## src/rtl/dac_feed_pkg.sv

```systemverilog
// -----------------------------------------------------------------------------
// dac_feed_pkg
// Shared widths, waveform codes and FSM state type for dac_sample_feeder.
//   DAC_W  : width of one DAC word
//   AMP_W  : width of the amplitude control (gain = (amp+1)/256)
//   wave_e : waveform select codes (saw, square, triangle, midscale DC)
//   state_e: generator FSM states
//   to_twos: offset-binary to two's-complement conversion
// -----------------------------------------------------------------------------
package dac_feed_pkg;

    localparam int unsigned DAC_W = 16;
    localparam int unsigned AMP_W = 8;

    typedef enum logic [1:0] {
        WAVE_SAW = 2'b00,
        WAVE_SQR = 2'b01,
        WAVE_TRI = 2'b10,
        WAVE_DC  = 2'b11
    } wave_e;

    typedef enum logic {
        ST_IDLE = 1'b0,
        ST_RUN  = 1'b1
    } state_e;

    // Flipping the MSB maps offset-binary midscale (8000) onto two's-complement zero.
    function automatic logic [DAC_W-1:0] to_twos(input logic [DAC_W-1:0] x);
        return {~x[DAC_W-1], x[DAC_W-2:0]};
    endfunction

endpackage

```

## src/rtl/dac_wave_shaper.sv

```systemverilog
// -----------------------------------------------------------------------------
// dac_wave_shaper
// Combinational waveform shaping and amplitude scaling for one sample.
// Ports:
//   i_phase_top : top 16 bits of the phase accumulator
//   i_wave      : waveform select
//   i_amp       : amplitude, gain = (amp+1)/256 (amp=FF is identity)
//   o_scaled    : scaled unsigned 16-bit sample (offset-binary)
// -----------------------------------------------------------------------------
module dac_wave_shaper
    import dac_feed_pkg::*;
(
    input  logic [DAC_W-1:0] i_phase_top,
    input  wave_e            i_wave,
    input  logic [AMP_W-1:0] i_amp,
    output logic [DAC_W-1:0] o_scaled
);

    logic [DAC_W-2:0]     w_tri;
    logic [DAC_W-1:0]     w_raw;
    logic [AMP_W:0]       w_gain;
    logic [DAC_W+AMP_W:0] w_product;
    logic                 w_unused_ovf;
    logic [AMP_W-1:0]     w_unused_frac;

    always_comb begin
        // Triangle ramps on the bits below the MSB; the MSB selects rise or fall.
        w_tri = i_phase_top[DAC_W-2:0];
        w_raw = 16'h8000;
        case (i_wave)
            WAVE_SAW: w_raw = i_phase_top;
            WAVE_SQR: w_raw = i_phase_top[DAC_W-1] ? 16'hFFFF : 16'h0000;
            WAVE_TRI: w_raw = i_phase_top[DAC_W-1] ? {~w_tri, 1'b0} : {w_tri, 1'b0};
            WAVE_DC:  w_raw = 16'h8000;
            default:  w_raw = 16'h8000;
        endcase
    end

    assign w_gain    = {1'b0, i_amp} + 9'd1;
    assign w_product = {{(AMP_W+1){1'b0}}, w_raw} * {{DAC_W{1'b0}}, w_gain};

    // Truncating divide by 256; bit 24 can never be set since raw*256 < 2^24.
    assign {w_unused_ovf, o_scaled, w_unused_frac} = w_product;

endmodule

```

## src/rtl/dac_sample_feeder.sv

```systemverilog
// -----------------------------------------------------------------------------
// dac_sample_feeder
// NCO waveform generator feeding dac_interface.load: one 16-bit sample per DAC
// frame, updated only at frame boundaries, with a shadowed valid/ready config.
// Build option: define DAC_FEED_TWOS_COMP_EN to emit two's-complement samples
// (IDLE_CODE is always emitted unconverted).
// Ports:
//   clk, reset     : clock, synchronous active-high reset
//   enable         : run generator; low returns to IDLE
//   cfg_valid/ready: config handshake (ready = no config pending)
//   cfg_wave       : 00 saw, 01 square, 10 triangle, 11 midscale DC
//   cfg_freq       : phase increment per sample
//   cfg_amp        : amplitude, gain = (amp+1)/256
//   load_word      : registered sample to dac_interface.load
//   sample_strobe  : one-cycle pulse in the cycle load_word updates
// -----------------------------------------------------------------------------
module dac_sample_feeder
    import dac_feed_pkg::*;
#(
    parameter int unsigned PHASE_W      = 24,
    parameter int unsigned FRAME_CYCLES = 18,
    parameter logic [15:0] IDLE_CODE    = 16'h0000
) (
    input  logic               clk,
    input  logic               reset,
    input  logic               enable,
    input  logic               cfg_valid,
    output logic               cfg_ready,
    input  logic [1:0]         cfg_wave,
    input  logic [PHASE_W-1:0] cfg_freq,
    input  logic [7:0]         cfg_amp,
    output logic [15:0]        load_word,
    output logic               sample_strobe
);

    localparam int unsigned CNT_W = (FRAME_CYCLES > 1) ? $clog2(FRAME_CYCLES) : 1;
    localparam logic [CNT_W-1:0] LAST_CNT = CNT_W'(FRAME_CYCLES - 1);

    state_e             r_state;
    state_e             w_state_nxt;
    logic [CNT_W-1:0]   r_frame_cnt;
    logic [CNT_W-1:0]   w_frame_nxt;
    logic [PHASE_W-1:0] r_phase;
    logic [PHASE_W-1:0] w_phase_nxt;
    logic [DAC_W-1:0]   r_load;
    logic [DAC_W-1:0]   w_load_nxt;
    logic               r_strobe;
    logic               w_strobe_nxt;

    wave_e              r_act_wave;
    logic [PHASE_W-1:0] r_act_freq;
    logic [AMP_W-1:0]   r_act_amp;
    wave_e              r_sh_wave;
    logic [PHASE_W-1:0] r_sh_freq;
    logic [AMP_W-1:0]   r_sh_amp;
    logic               r_cfg_pending;

    logic               w_boundary;
    logic               w_accept;
    logic               w_apply;
    logic [DAC_W-1:0]   w_scaled;
    logic [DAC_W-1:0]   w_converted;

    assign cfg_ready     = !r_cfg_pending;
    assign load_word     = r_load;
    assign sample_strobe = r_strobe;

    assign w_boundary = (r_frame_cnt == LAST_CNT);
    assign w_accept   = cfg_valid && !r_cfg_pending;

    dac_wave_shaper u_shaper (
        .i_phase_top (r_phase[PHASE_W-1 -: DAC_W]),
        .i_wave      (r_act_wave),
        .i_amp       (r_act_amp),
        .o_scaled    (w_scaled)
    );

`ifdef DAC_FEED_TWOS_COMP_EN
    assign w_converted = to_twos(w_scaled);
`else
    assign w_converted = w_scaled;
`endif

    always_ff @(posedge clk) begin
        if (reset) begin
            r_state <= ST_IDLE;
        end else begin
            r_state <= w_state_nxt;
        end
    end

    // Next-state and datapath next values. The boundary sample and phase step
    // use the active config as it stood before this edge; the shadow copy
    // (w_apply) lands in the same edge and is first seen at the next strobe.
    always_comb begin
        w_state_nxt  = r_state;
        w_frame_nxt  = r_frame_cnt;
        w_phase_nxt  = r_phase;
        w_load_nxt   = r_load;
        w_strobe_nxt = 1'b0;
        w_apply      = 1'b0;
        case (r_state)
            ST_IDLE: begin
                w_frame_nxt = '0;
                w_phase_nxt = '0;
                w_load_nxt  = IDLE_CODE;
                w_apply     = r_cfg_pending;
                if (enable) begin
                    w_state_nxt = ST_RUN;
                end
            end
            ST_RUN: begin
                if (!enable) begin
                    // Partial frame is dropped without a strobe.
                    w_state_nxt = ST_IDLE;
                    w_frame_nxt = '0;
                    w_phase_nxt = '0;
                    w_load_nxt  = IDLE_CODE;
                end else if (w_boundary) begin
                    w_frame_nxt  = '0;
                    w_load_nxt   = w_converted;
                    w_phase_nxt  = r_phase + r_act_freq;
                    w_strobe_nxt = 1'b1;
                    w_apply      = r_cfg_pending;
                end else begin
                    w_frame_nxt = r_frame_cnt + 1'b1;
                end
            end
            default: begin
                w_state_nxt = ST_IDLE;
            end
        endcase
    end

    always_ff @(posedge clk) begin
        if (reset) begin
            r_frame_cnt <= '0;
            r_phase     <= '0;
            r_load      <= IDLE_CODE;
            r_strobe    <= 1'b0;
        end else begin
            r_frame_cnt <= w_frame_nxt;
            r_phase     <= w_phase_nxt;
            r_load      <= w_load_nxt;
            r_strobe    <= w_strobe_nxt;
        end
    end

    // Accept and apply are mutually exclusive: accept needs pending=0,
    // apply needs pending=1, so an offer on a boundary edge waits a frame.
    always_ff @(posedge clk) begin
        if (reset) begin
            r_act_wave    <= WAVE_SAW;
            r_act_freq    <= '0;
            r_act_amp     <= '1;
            r_sh_wave     <= WAVE_SAW;
            r_sh_freq     <= '0;
            r_sh_amp      <= '0;
            r_cfg_pending <= 1'b0;
        end else if (w_apply) begin
            r_act_wave    <= r_sh_wave;
            r_act_freq    <= r_sh_freq;
            r_act_amp     <= r_sh_amp;
            r_cfg_pending <= 1'b0;
        end else if (w_accept) begin
            r_sh_wave     <= wave_e'(cfg_wave);
            r_sh_freq     <= cfg_freq;
            r_sh_amp      <= cfg_amp;
            r_cfg_pending <= 1'b1;
        end
    end

endmodule

```

## config.mk

```make
export PLATFORM = asap7
export DESIGN_NAME = dac_sample_feeder
export DESIGN_NICKNAME = d
export VERILOG_FILES = /design/src/rtl/dac_feed_pkg.sv /design/src/rtl/dac_wave_shaper.sv /design/src/rtl/dac_sample_feeder.sv
export SDC_FILE = /design/constraint.sdc
export NUM_CORES = 1
export LEC_CHECK = 0
export BUFFER_PORTS_ARGS = -buffer_cell BUFx2_ASAP7_75t_R
export CORE_MARGIN = 2
export CORE_UTILIZATION = 40
export CORNER = BC
export DETAILED_ROUTE_END_ITERATION = 16
export SLEW_MARGIN = 20
export SYNTH_ARGS = -nofsm -noshare
export SYNTH_HDL_FRONTEND = slang
export SYNTH_HIERARCHICAL = 1
export SYNTH_MINIMUM_KEEP_SIZE = 0
export SYNTH_SLANG_ARGS = --single-unit
```

## constraint.sdc

```tcl
# times in ps, capacitances in fF
create_clock -name clk -period 810 [get_ports clk]
set_input_delay 121.5 -clock clk [delete_from_list [all_inputs] [get_ports clk]]
set_output_delay 121.5 -clock clk [all_outputs]
set_load 2 [all_outputs]
```

==> results, run 1 <==
- The run finished with clean final reports.
- The pre-antenna-repair detailed-routing pass consisted of 4 iterations.
- The post-DP HPWL is 2.50 mm.
- At the pin with the least slew margin, the transition time is 219 ps.
- The cell that appears most often on the critical path is FAx1_ASAP7_75t_R.
- The hold violation count in the final report is 0.
- The violation count after the first detailed-routing iteration is 290.
- The clock transition at the register clock pins on the worst setup and hold paths after CTS is 14 ps.
- The worst clock skew is 9.18 ps.
- The post-synthesis net count is 1510.
- The number of different library cells used by synthesis comes to 43.
- Counting along the longest clock path gives a buffer depth of 2.
- The number of synthesis warnings is 33.
- The worst register-to-register path has a setup slack of 95 ps.
- Net switching is 29.2% of the power.
- CTS saw 116 sinks.
- The final count of pins violating max slew is 0.
- The post-synthesis cell count is 1392.
- Routability-driven placement finished with a final weighted congestion of 0.570.
- The number of design rule violations left after detail routing is 0.
- For this design the total switching power over the nets is 191 uW.
- The startpoint identified for the worst hold timing path is r_state.
- The signal on the critical path passes through INVx1, INVx2, NAND2x1, OAI21x1, AO22x1, NAND2x1, FAx1, FAx1, XOR2x2, FAx1, INVx1, OR3x1, OAI21x1, AO22x1, AND2x2, AO32x1, AOI21x1, OA211x2, OA31x2, OA31x2, XOR2x1, OA211x2.
- The die width is 24.3 um.
- The initialized floorplan defines 74 standard-cell rows.
- The fraction of power consumed by sequential logic is 37.3%.
- The largest single stage delay on the critical path is 61 ps.
- For the worst flop-to-flop path, the logic depth is 22.
- The count of nets left with antenna violations once routing finished came out at 0.
- For this block, the via count after detailed routing is 11100.
- The leakage power is 126 nW.
- Entering global routing, the biggest net connects 69 pins.
- The total standard cell area after synthesis is 164 sq um.
- The worst setup path is captured at a register.
- The via count of the first global-routing pass came to 10100.
- The dominant delay contributor by cell family on the critical path is compound AO/OA/AOI/OAI gates.
- The biggest fanout along the worst timing path is 20.
- After layout, the worst path uses 88.2% of the clock period.
- The max-cap violation count is 0.
- The critical path contains buffers and inverters numbering 3 combined.
- The clock network burns 46.1% of the power.
- The power per unit of standard cell area is 3780 nW/um^2.
- The maximum ir drop on the vdd rail is 1.61 mV.
- Once the floorplan was initialized, standard cells occupied 40.8% of the core.
- STA classifies the critical path startpoint as a register.
- The normalized max-slew margin is 31.4%.
- The number of port buffers is 55.
- The worst hold path terminates at r_phase[17].
- For this run, asynchronously set or reset flops after synthesis account for 0%.
- The hold-fix buffer count after cts is 0.
- The sequential cell area fraction in the yosys report is 20.6%.
- For this run, the total global-route usage over all layers was measured as 6.60%.
- At the worst endpoint, the arrival time is 767 ps.
- The standard cell with the maximum stage delay on the critical path is NAND2x1_ASAP7_75t_R.
- Setup repair after global routing left no endpoint under its margin.
- In this run, CTS created clock tree buffers numbering 17.
- Synthesis inferred 116 register bits.
- Among all flip-flop cells after synthesis, the most frequent one is DFFHQNx1_ASAP7_75t_R.
- Along the worst hold path, the cell count comes to 2.
- The cell chosen for the clock root is BUFx4_ASAP7_75t_R.
- The first global-routing pass estimated 5.16 mm of wire.
- The worst register-to-register path begins at r_act_wave[1].
- The final routed wirelength across all metal layers is 3.19 mm.
- The count of buffers added by post-CTS timing repair for setup is 0.
- Cell internal power was estimated by the tool at 464 uW.
- The fmax is 1.40 GHz.
- The antenna cell count is 0.
- The area growth from synthesis to layout is 5.44%.
- The via density per instance is 7.20.
- The floorplan step defined a die boundary enclosing 589 sq um.
- The level count of the clock H-tree is 4.
- The category of the critical setup timing path is register to register.
- The data required time of the critical path is 862 ps.
- Dividing the detail-routed wire length by the instance count gives 2.06 um.
- The TritonCTS clock tree is built.
- The share of power burned in combinational logic is 16.6%.
- The floorplan step set the die height to 24.3 um.
- The post-route minimum period is 715 ps.
- After the last flow step, the layout net total stands at 1504.
- After layout, the design draws a total of 655 uW.
- The number of gates resized after cts is 0.
- The critical register-to-register path endpoint is load_word[14].
- The number of primary I/O pins is 56.
- The path class of the lowest-slack min-delay path is register to register.
- The share of layout cells above drive strength 1 is 34.2%.
- Each instance of the synthesized netlist takes up on average 0.118 sq um.
- The worst-skew pair later-pin latency is 67 ps.
- The residual overflow from global routing is 0.
- The setup-violating endpoint count in the final report is 0.
- In the final timing run, aggregate negative setup slack is 0 ps.
- The standard cell core area is 404 sq um.
registers in the layout, indices dropped and copies added (netlist names), 2 cells and up:
register     count
r_act_freq      24
r_phase         24
r_sh_freq       24
load_word       16
r_act_amp        8
r_sh_amp         8
r_frame_cnt      5
r_act_wave       2
r_sh_wave        2
worst reg2reg max path, stage by stage (launching register included):
cell,delay [ps]
DFFHQNx1_ASAP7_75t_R,34
INVx1_ASAP7_75t_R,37
INVx2_ASAP7_75t_R,39
NAND2x1_ASAP7_75t_R,63
OAI21x1_ASAP7_75t_R,23
AO22x1_ASAP7_75t_R,40
NAND2x1_ASAP7_75t_R,22
FAx1_ASAP7_75t_R,55
FAx1_ASAP7_75t_R,56
XOR2x2_ASAP7_75t_R,34
FAx1_ASAP7_75t_R,53
INVx1_ASAP7_75t_R,19
OR3x1_ASAP7_75t_R,17
OAI21x1_ASAP7_75t_R,8
AO22x1_ASAP7_75t_R,24
AND2x2_ASAP7_75t_R,17
AO32x1_ASAP7_75t_R,27
AOI21x1_ASAP7_75t_R,20
OA211x2_ASAP7_75t_R,29
OA31x2_ASAP7_75t_R,25
OA31x2_ASAP7_75t_R,27
XOR2x1_ASAP7_75t_R,16
OA211x2_ASAP7_75t_R,20
stage by stage:
step	setup WS (ps)	hold WS [ps]	cells	util, %	cell area [sq um]
after floorplan	193	44.6	1392	-	164
after global placement	109	47.1	1515	41.3	167
after detailed placement	96.2	47.2	1515	41.3	167
after CTS	96.7	47.6	1547	43.0	173
after global routing	69.1	49.1	1547	43.0	173
final	95.2	46.5	1547	43.0	173
cells by family after synthesis:
kind of cell	after synthesis	share of synthesized area, %
AO/OA/AOI/OAI	308	21.8
XOR/XNOR	115	11.3
adder cells (fa/ha/maj)	109	12.2
flip-flops	116	20.6
buffers and inverters	297	9.69
AND/OR/NAND/NOR	447	24.4
cell usage in the layout (no fill, tap or decap), types with 33 or more instances in the layout:
master	synthesis	layout
XNOR2x2_ASAP7_75t_R	50	50
AND2x2_ASAP7_75t_R	78	78
FAx1_ASAP7_75t_R	80	80
XOR2x2_ASAP7_75t_R	59	59
NAND2x1_ASAP7_75t_R	151	150
AND3x1_ASAP7_75t_R	50	50
AO22x1_ASAP7_75t_R	33	33
BUFx2_ASAP7_75t_R	74	56
OA211x2_ASAP7_75t_R	95	95
DFFHQNx1_ASAP7_75t_R	116	116
NOR2x1_ASAP7_75t_R	53	52
INVx1_ASAP7_75t_R	209	209
OR2x2_ASAP7_75t_R	39	39
OR3x1_ASAP7_75t_R	34	34
AO21x1_ASAP7_75t_R	67	67
OAI21x1_ASAP7_75t_R	44	44
power groups by stage:
stage / registers, mW / logic [mW] / clock network [mW]
final: 0.244 / 0.109 / 0.302
after CTS: 0.244 / 0.109 / 0.305
after detailed placement: 0.251 / 0.109 / 0
after global routing: 0.245 / 0.114 / 0.313
after global placement: 0.251 / 0.108 / 0
after floorplan: 0.247 / 0.104 / 0
final cells by class:
class	instances	area, sq um
Fill cell	2041	230
Inverter	212	9.32
Sequential cell	116	33.8
Tap cell	148	4.32
Clock buffer	24	5.22
Timing Repair Buffer	60	4.45
Multi-Input combinational cell	979	115
Clock inverter	8	1.47
how the worst max path moves through the flow:
stage                       start             to  slack [ps]  cells past startpoint
finish              r_act_wave[1]  load_word[14]          95                     22
CTS                 r_act_wave[1]  load_word[14]          97                     22
global placement    r_act_wave[1]  load_word[14]         109                     22
global route        r_act_wave[1]  load_word[14]          69                     22
floorplan           r_act_wave[0]  load_word[14]         193                     25
detailed placement  r_act_wave[1]  load_word[14]          96                     22
Yosys cell counts (20+ instances only):
| master | number | area share (%) |
|---|---|---|
| OA211x2_ASAP7_75t_R | 95 | 6.7 |
| AND3x1_ASAP7_75t_R | 50 | 2.7 |
| NAND2x1_ASAP7_75t_R | 151 | 8.0 |
| XOR2x2_ASAP7_75t_R | 59 | 5.8 |
| OA21x2_ASAP7_75t_R | 20 | 1.2 |
| OAI21x1_ASAP7_75t_R | 44 | 3.1 |
| AO22x1_ASAP7_75t_R | 33 | 2.6 |
| AND2x2_ASAP7_75t_R | 78 | 4.1 |
| INVx1_ASAP7_75t_R | 209 | 5.6 |
| XNOR2x2_ASAP7_75t_R | 50 | 4.9 |
| FAx1_ASAP7_75t_R | 80 | 9.9 |
| OR2x2_ASAP7_75t_R | 39 | 2.1 |
| AND4x1_ASAP7_75t_R | 20 | 1.2 |
| DFFHQNx1_ASAP7_75t_R | 116 | 21 |
| NOR2x1_ASAP7_75t_R | 53 | 2.8 |
| AO21x1_ASAP7_75t_R | 67 | 3.6 |
| MAJx2_ASAP7_75t_R | 29 | 2.3 |
| BUFx2_ASAP7_75t_R | 74 | 3.3 |
| OR3x1_ASAP7_75t_R | 34 | 1.8 |
layer usage:
layer,GRT usage (%),up-vias,routed length [um]
M2,16.5,6272,1420
M3,12.5,455,1480
M1,-,4390,-
M5,1.10,0,36
M6,0,0,0
M7,0,-,0
M4,2.03,21,252
Power figures use the tool's default switching activity.
==> run 2: changes to the inputs <==
- ABC_AREA: not set -> 1
- PLACE_DENSITY: not set -> 0.6
==> results, run 2 <==
- In this run the core area contains 75 standard-cell rows.
- The final routed wirelength across all metal layers is 3.28 mm.
- The fraction of power consumed by sequential logic is 36.0%.
- Clock-pin slew was measured on the worst setup and hold paths at 12 ps.
- The highest layer used for signal routing is M5.
- Along the worst path, the maximum fanout reaches 21.
- The setup check on the worst reg-to-reg path leaves a slack of 164 ps.
- Setup repair after global routing left no endpoint under its margin.
- The smallest clock period supported by the final layout is computed as 646 ps.
- At the pin with the least slew margin, the transition time is 226 ps.
- By area the synthesized netlist is led by DFFHQNx1_ASAP7_75t_R (20%), FAx1_ASAP7_75t_R (9.8%), NAND2x1_ASAP7_75t_R (8.8%).
- The standard cell with the maximum stage delay on the critical path is INVx1_ASAP7_75t_R.
- The area growth from synthesis to layout is 6.79%.
- The critical path contains buffers and inverters numbering 6 combined.
- In this run the remaining antenna-violating nets after routing total 0.
- The critical path is of the register to register type.
- The maximum clock path buffer count is 2.
- Buffers added to address setup during post-CTS repair amount to 0.
- The first-pass GRT wire length is 5.33 mm.
- The total standard cell area after synthesis is 167 sq um.
- The normalized max-slew margin is 29.5%.
- The die is 24.4 um wide.
- The data required time of the critical path is 868 ps.
- The max-cap violation count is 0.
- Hold timing on the final database bottoms out at a slack of 32.4 ps.
- The final total negative setup slack is 0 ps.
- The via count of the first global-routing pass was 10600.
- The flip-flop and latch count after synthesis is 116.
- The Yosys step of the flow raised 33 warnings.
- Setup violations remaining at the end of the flow were counted as 0.
- The origin of the critical flop-to-flop path is r_phase[23].
- The TritonCTS buffer count is 17.
- Dividing the final minimum period by the clock period gives 79.8%.
- The fraction of registers with async set/reset is 0%.
- The post-route netlist has 26.0% of its cells at a drive strength greater than 1.
- Traced cell by cell, the critical path runs through INVx1, NAND2x2, NOR2x2, AO21x1, AOI21x1, INVx1, NAND2x1, FAx1, FAx1, INVx1, FAx1, INVx1, FAx1, XOR2x2, AND3x1, INVx1, AOI21x1, OAI21x1, AOI21x1, NOR2x2, INVx2, AOI21x1, XNOR2x2, AO32x1.
- The final core utilization is 43.3%.
- In the final layout, the registers with the most flip-flops are r_act_freq (24), r_phase (24), r_sh_freq (24).
- The main flop type after synthesis is DFFHQNx1_ASAP7_75t_R.
- The antenna cell count is 0.
- The post-synthesis net count is 1567.
- The sequential cell area fraction in the yosys report is 20.3%.
- The net count reported at finish is 1596.
- The number of primary I/O pins is 56.
- The most common library cell in the layout ignoring fill and taps is INVx1_ASAP7_75t_R.
- For this block, wires on M2 add up to 1.38 mm.
- Each instance of the synthesized netlist takes up on average 0.115 sq um.
- Among the stages of the critical path, the cell type that occurs most often is INVx1_ASAP7_75t_R.
- In the detailed route, the total length drawn on M4 is 259 um.
- Summed over all instances, the cell type with the most area after synthesis is DFFHQNx1_ASAP7_75t_R.
- The end point of the most critical hold path is r_act_amp[3].
- The number of port buffers is 55.
- The final count of pins violating max slew is 0.
- The delay of the slowest cell on the worst path is 66 ps.
- The die is 24.4 um tall.
- Summed over all nets, the switching power comes to 215 uW.
- The number of design rule violations left after detail routing is 0.
- Ranked by instance count, the synthesized netlist is headed by INVx1_ASAP7_75t_R (264), NAND2x1_ASAP7_75t_R (168), NOR2x1_ASAP7_75t_R (128), DFFHQNx1_ASAP7_75t_R (116), AOI21x1_ASAP7_75t_R (106).
- The worst clock skew is 10.4 ps.
- The share of synthesized area in the top cell type comes to 20.3%.
- The worst hold path belongs to the class register to register.
- After the first detailed-routing iteration, the DRC count stood at 168.
- The most instantiated library cell after synthesis is INVx1_ASAP7_75t_R.
- Entering global routing, the biggest net connects 70 pins.
- The sink count of the clock tree is 116.
- At the end of routability-driven placement, the weighted congestion stood at 0.581.
- The residual overflow from global routing is 0.
- The initial core utilization is 40.5%.
- The leakage power is 122 nW.
- The critical register-to-register path endpoint is load_word[10].
- The total global-route track usage is 6.86%.
- In this run, post-CTS repair resized a total of 0 instances.
- The type of destination of the critical path is a register.
- The tree is rooted in a BUFx4_ASAP7_75t_R.
- The post-DP HPWL is 2.73 mm.
- The pre-antenna-repair detailed-routing pass consisted of 4 iterations.
- The total number of vias is 11200.
- For the worst flop-to-flop path, the logic depth is 24.
- In this run the power density over the cells is 3830 nW/um^2.
- The number of hold buffers added after CTS was 0.
- The later pin in the worst-skew pair is clocked with a latency of 68 ps.
- The launch instance of the worst min-delay path is r_sh_amp[3].
- CTS built an H-tree with a depth of 4.
- The synthesized netlist contains 36 unique library cells.
- In this run, the clock network consumes 44.6% of the power.
- The standard cell core area is 412 sq um.
- In the synthesized netlist, the number of instances is 1449.
- The sum of M3 wire segment lengths after detailed routing is 1.59 mm.
- In the layout the commonest cells are INVx1_ASAP7_75t_R (264), NAND2x1_ASAP7_75t_R (167), NOR2x1_ASAP7_75t_R (128), DFFHQNx1_ASAP7_75t_R (116), AOI21x1_ASAP7_75t_R (106).
- The internal power component is 468 uW.
- The maximum ir drop on the vdd rail is 1.55 mV.
- The hold violation count in the final report came to 0.
- Dividing the detail-routed wire length by the instance count gives 2.00 um.
- The worst endpoint data arrival time is 704 ps.
- Counting instances, the worst hold path has a depth of 1.
- The flow ran to the end, and the final reports show no timing, DRC or antenna violations.
- Of the total power, the share spent switching nets is 31.5%.
- TritonCTS built the clock tree.
- The cell family contributing the most delay on the critical path is adder cells.
- The floorplan die area is 597 sq um.
- The share of total power dissipated in combinational logic is 19.3%.
- The worst setup path is launched from a register.
- The via density per instance is 6.81.
- The fmax is 1.55 GHz.
run 2: worst max-delay path by stage:
stage                         end   startpoint  cells past startpoint  slack [ps]
CTS                 load_word[10]  r_phase[23]                     24         161
detailed placement  load_word[10]  r_phase[23]                     24         160
global placement    load_word[10]  r_phase[23]                     24         165
floorplan           load_word[10]  r_phase[23]                     24         242
global route        load_word[10]  r_phase[23]                     23         137
finish              load_word[10]  r_phase[23]                     24         164
run 2: through the flow:
stage / instance area (sq um) / total power, mW / instances / worst slack, ps
6_report: 178 / 0.684 / 1641 / 164
5_1_grt: 178 / 0.702 / 1641 / 137
4_1_cts: 178 / 0.688 / 1641 / 161
3_5_place_dp: 171 / 0.385 / 1609 / 160
3_3_place_gp: 171 / 0.385 / 1609 / 165
2_1_floorplan: 167 / 0.370 / 1449 / 242
run 2: power by group through the flow:
stage / combinational [mW] / sequential, mW / clock, mW
global placement: 0.132 / 0.253 / 0
global route: 0.139 / 0.247 / 0.316
floorplan: 0.120 / 0.250 / 0
CTS: 0.133 / 0.247 / 0.309
finish: 0.132 / 0.246 / 0.305
detailed placement: 0.132 / 0.253 / 0
run 2: logic make-up after synthesis:
kind of cell / share of synthesized area [%]
and+or+nand+nor: 25.4
AOI/OAI and AO/OA: 24.0
buffers and inverters: 10.0
DFF: 20.3
xor gates and xnor gates: 10.1
adders and majority gates: 10.2
run 2: worst register-to-register path, stage by stage (launching register included):
cell and delay, ps:
DFFHQNx1_ASAP7_75t_R 41, INVx1_ASAP7_75t_R 67, NAND2x2_ASAP7_75t_R 37, NOR2x2_ASAP7_75t_R 30, AO21x1_ASAP7_75t_R 25, AOI21x1_ASAP7_75t_R 22, INVx1_ASAP7_75t_R 24, NAND2x1_ASAP7_75t_R 18
FAx1_ASAP7_75t_R 52, FAx1_ASAP7_75t_R 41, INVx1_ASAP7_75t_R 16, FAx1_ASAP7_75t_R 32, INVx1_ASAP7_75t_R 15, FAx1_ASAP7_75t_R 50, XOR2x2_ASAP7_75t_R 35, AND3x1_ASAP7_75t_R 18
INVx1_ASAP7_75t_R 7, AOI21x1_ASAP7_75t_R 12, OAI21x1_ASAP7_75t_R 15, AOI21x1_ASAP7_75t_R 16, NOR2x2_ASAP7_75t_R 13, INVx2_ASAP7_75t_R 10, AOI21x1_ASAP7_75t_R 8, XNOR2x2_ASAP7_75t_R 21
AO32x1_ASAP7_75t_R 17
run 2: final cells by class:
| type | instances | area [sq um] |
|---|---|---|
| Multi-Input combinational cell | 1008 | 116 |
| Fill cell | 2124 | 234 |
| Tap cell | 150 | 4.37 |
| Clock inverter | 10 | 1.98 |
| Inverter | 279 | 12.5 |
| Timing Repair Buffer | 56 | 4.10 |
| Clock buffer | 22 | 5.03 |
| Sequential cell | 116 | 33.8 |
run 2: per-layer routing:
metal  up-vias  track usage (%)
M1        4440                -
M2        6250             16.3
M3         425             13.6
M4          61             2.10
M5           0             1.34
M6           0                0
M7           -                0
==> run 3: changes to the inputs <==
- clock period: 810 -> 600 ps (I/O delays scaled with it)
==> results, run 3 (same netlist as run 2, synthesis figures left out) <==
- STA classifies the critical path endpoint as a register.
- TritonCTS built the clock tree.
- Based on the critical path, the design can be clocked at up to 1.75 GHz.
- The final layout contains 1611 nets.
- After clock tree synthesis, the flow added hold-fix buffers numbering 0.
- The data required time of the critical path is 659 ps.
- The share of total power dissipated in the clock network is 42.9%.
- Overall power consumption after layout is estimated at 901 uW.
- The total global-route track usage is 7.03%.
- The floorplan die area is 597 sq um.
- In the routed design, unresolved DRC markers number 0.
- Once placement finished, the instance area stood at 172 sq um.
- The net switching power is 294 uW.
- The first routing iteration left 253 violations.
- Dividing the final minimum period by the clock period gives 95.1%.
- The final count of pins violating max slew is 0.
- In this run the tightest slew margin relative to its limit is 29.9%.
- The final total negative setup slack is 0 ps.
- Detailed placement ended at an HPWL of 2.79 mm.
- At the end of routability-driven placement, the weighted congestion stood at 0.579.
- Along the worst path, the maximum fanout reaches 9.
- The library cell used most frequently in the layout, excluding fill and tap cells, is INVx1_ASAP7_75t_R.
- The length of routed M4 wiring is 285 um.
- The core region is 412 sq um.
- The die span in y is 24.4 um.
- Once the floorplan was initialized, standard cells occupied 40.5% of the core.
- The first global-routing pass estimated 5.47 mm of wire.
- The max-cap violation count is 0.
- The sum of M3 wire segment lengths after detailed routing is 1.66 mm.
- The sequential cells in the finished layout cover a total of 33.8 sq um.
- The TritonCTS buffer count is 17.
- After routing the design area is 179 sq um.
- The die width is 24.4 um.
- The number of buffer and inverter instances along the worst setup path is 6.
- The longest clock path from root to sink contains 2 buffers.
- The count of nets left with antenna violations once routing finished came out at 0.
- The power per unit of standard cell area is 5020 nW/um^2.
- The final-layout fill cell count is 2144.
- The via count of the first global-routing pass came to 10900.
- In this design, the stage delay of the slowest critical-path cell is 49 ps.
- The hold violation count in the final report was 0.
- The multi-input combinational cells in the finished layout cover a total of 116 sq um.
- The largest registers in the layout are r_act_freq (24), r_phase (24), r_sh_freq (24).
- Cell internal power was estimated by the tool at 606 uW.
- The worst-skew pair later-pin latency is 71 ps.
- STA classifies the critical path startpoint as a register.
- In this run, flip-flops and latches consume 36.9% of the power.
- Grouping stages by cell kind, the critical path spends the most delay in XOR/XNOR gates.
- STA puts the critical path data arrival time at 630 ps.
- For the pin with the worst max-slew slack, the measured transition is 224 ps.
- The path class of the lowest-slack min-delay path is register to register.
- The reg-to-reg setup timing slack is 30 ps.
- Summed over all layers, the routed wires come to 3.36 mm.
- The setup path with the least slack is of type register to register.
- Entering global routing, the biggest net connects 70 pins.
- Before antenna repair, the detailed router went through 4 iterations.
- The area growth from synthesis to layout is 7.36%.
- The worst clock skew is 13.8 ps.
- The share of power burned in combinational logic is 20.2%.
- Traced cell by cell, the critical path runs through INVx1, NAND2x2, NOR2x2, XOR2x2, INVx1, NOR2x1, XOR2x2, AO32x1, FAx1, INVx1, FAx1, INVx1, FAx1, XOR2x2, AND3x1, INVx1, AOI21x1, OAI21x1, AOI21x1, NOR2x2, INVx2, AOI21x1, XNOR2x2, AO32x1.
- Cells with a size suffix above 1 make up 26.9% of the layout.
- The antenna cell count is 0.
- After detailed routing, the average wire length per cell comes to 2.03 um.
- The total number of vias is 11200.
- The cell chosen for the clock root is BUFx4_ASAP7_75t_R.
- The setup-violating endpoint count in the final report is 0.
- The H-tree was split into 4 levels.
- The placement row count is 75.
- The number of port buffers is 55.
- The standard cell with the maximum stage delay on the critical path is FAx1_ASAP7_75t_R.
- In the layout the commonest cells are INVx1_ASAP7_75t_R (262), NAND2x1_ASAP7_75t_R (167), NOR2x1_ASAP7_75t_R (128), DFFHQNx1_ASAP7_75t_R (116), AOI21x1_ASAP7_75t_R (106).
- The switching portion of total power is 32.7%.
- The clock transition at the register clock pins on the worst setup and hold paths after CTS is 13 ps.
- After detailed routing, the wire length on M2 is 1.36 mm.
- Across the VDD grid, the largest voltage drop is 2.24 mV.
- The leakage power is 124 nW.
- In this design, the critical path's most frequently occurring cell is INVx1_ASAP7_75t_R.
- Setup repair after global routing left no endpoint under its margin.
- The post-route minimum period is 570 ps.
- The number of primary I/O pins is 56.
- The via density per instance is 6.79.
- For this design, the sink count on the clock tree is 116.
- The run finished with clean final reports.
- The residual overflow from global routing is 0.
## run 3: final cells by class
| class | instances | area share [%] |
|---|---|---|
| Clock inverter | 11 | 1.16 |
| Sequential cell | 116 | 18.9 |
| Tap cell | 150 | 2.44 |
| Inverter | 279 | 7.00 |
| Timing Repair Buffer | 71 | 3.05 |
| Multi-Input combinational cell | 1008 | 65.0 |
| Clock buffer | 21 | 2.50 |
## run 3: path summary, 6_finish.rpt
| path | start | end | cells past startpoint |
|---|---|---|---|
| setup / recovery | r_act_amp[1] | load_word[10] | 24 |
| hold / removal | r_sh_amp[0] | r_act_amp[0] | 1 |
| setup reg to reg | r_act_amp[1] | load_word[10] | 24 |
| hold reg to reg | r_sh_amp[0] | r_act_amp[0] | 1 |
## run 3: power by group through the flow
stage / Sequential, mW / Clock [mW] / Combinational [mW]
2_1_floorplan: 0.338 / 0 / 0.162
5_1_grt: 0.334 / 0.400 / 0.189
3_5_place_dp: 0.342 / 0 / 0.181
6_report: 0.333 / 0.386 / 0.182
4_1_cts: 0.333 / 0.390 / 0.181
3_3_place_gp: 0.342 / 0 / 0.181
## run 3: routing by layer
layer / track usage (%) / share of wire, % / vias up
M6: 0 / 0 / 0
M3: 14.2 / 49 / 431
M2: 16.3 / 41 / 6291
M4: 2.25 / 8.5 / 56
M7: 0 / 0 / -
M5: 1.25 / 1.5 / 0
M1: - / - / 4470
## run 3: what timing repair did
item                                   in CTS  in global routing
gates resized for setup                     0                  2
endpoints found under the hold margin       0                  0
setup endpoints to repair                   0                  3
setup buffers                               0                  3
## run 3: worst register-to-register path, stage by stage (launching register included)
cell,delay [ps]
DFFHQNx1_ASAP7_75t_R,41
INVx1_ASAP7_75t_R,18
NAND2x2_ASAP7_75t_R,20
NOR2x2_ASAP7_75t_R,15
XOR2x2_ASAP7_75t_R,38
INVx1_ASAP7_75t_R,42
NOR2x1_ASAP7_75t_R,20
XOR2x2_ASAP7_75t_R,29
AO32x1_ASAP7_75t_R,24
FAx1_ASAP7_75t_R,33
INVx1_ASAP7_75t_R,15
FAx1_ASAP7_75t_R,31
INVx1_ASAP7_75t_R,14
FAx1_ASAP7_75t_R,49
XOR2x2_ASAP7_75t_R,35
AND3x1_ASAP7_75t_R,18
INVx1_ASAP7_75t_R,7
AOI21x1_ASAP7_75t_R,12
OAI21x1_ASAP7_75t_R,15
AOI21x1_ASAP7_75t_R,16
NOR2x2_ASAP7_75t_R,13
INVx2_ASAP7_75t_R,10
AOI21x1_ASAP7_75t_R,8
XNOR2x2_ASAP7_75t_R,21
AO32x1_ASAP7_75t_R,17
## run 3: through the flow
stage	hold slack, ps	worst slack [ps]	util (%)	cells
after global routing	34.9	1.93	43.5	1656
after CTS	33.4	11.8	43.4	1653
after global placement	35.9	12.7	41.8	1621
after floorplan	35.1	31.9	-	1449
final	32.0	29.5	43.5	1656
after detailed placement	36.0	9.43	41.8	1621
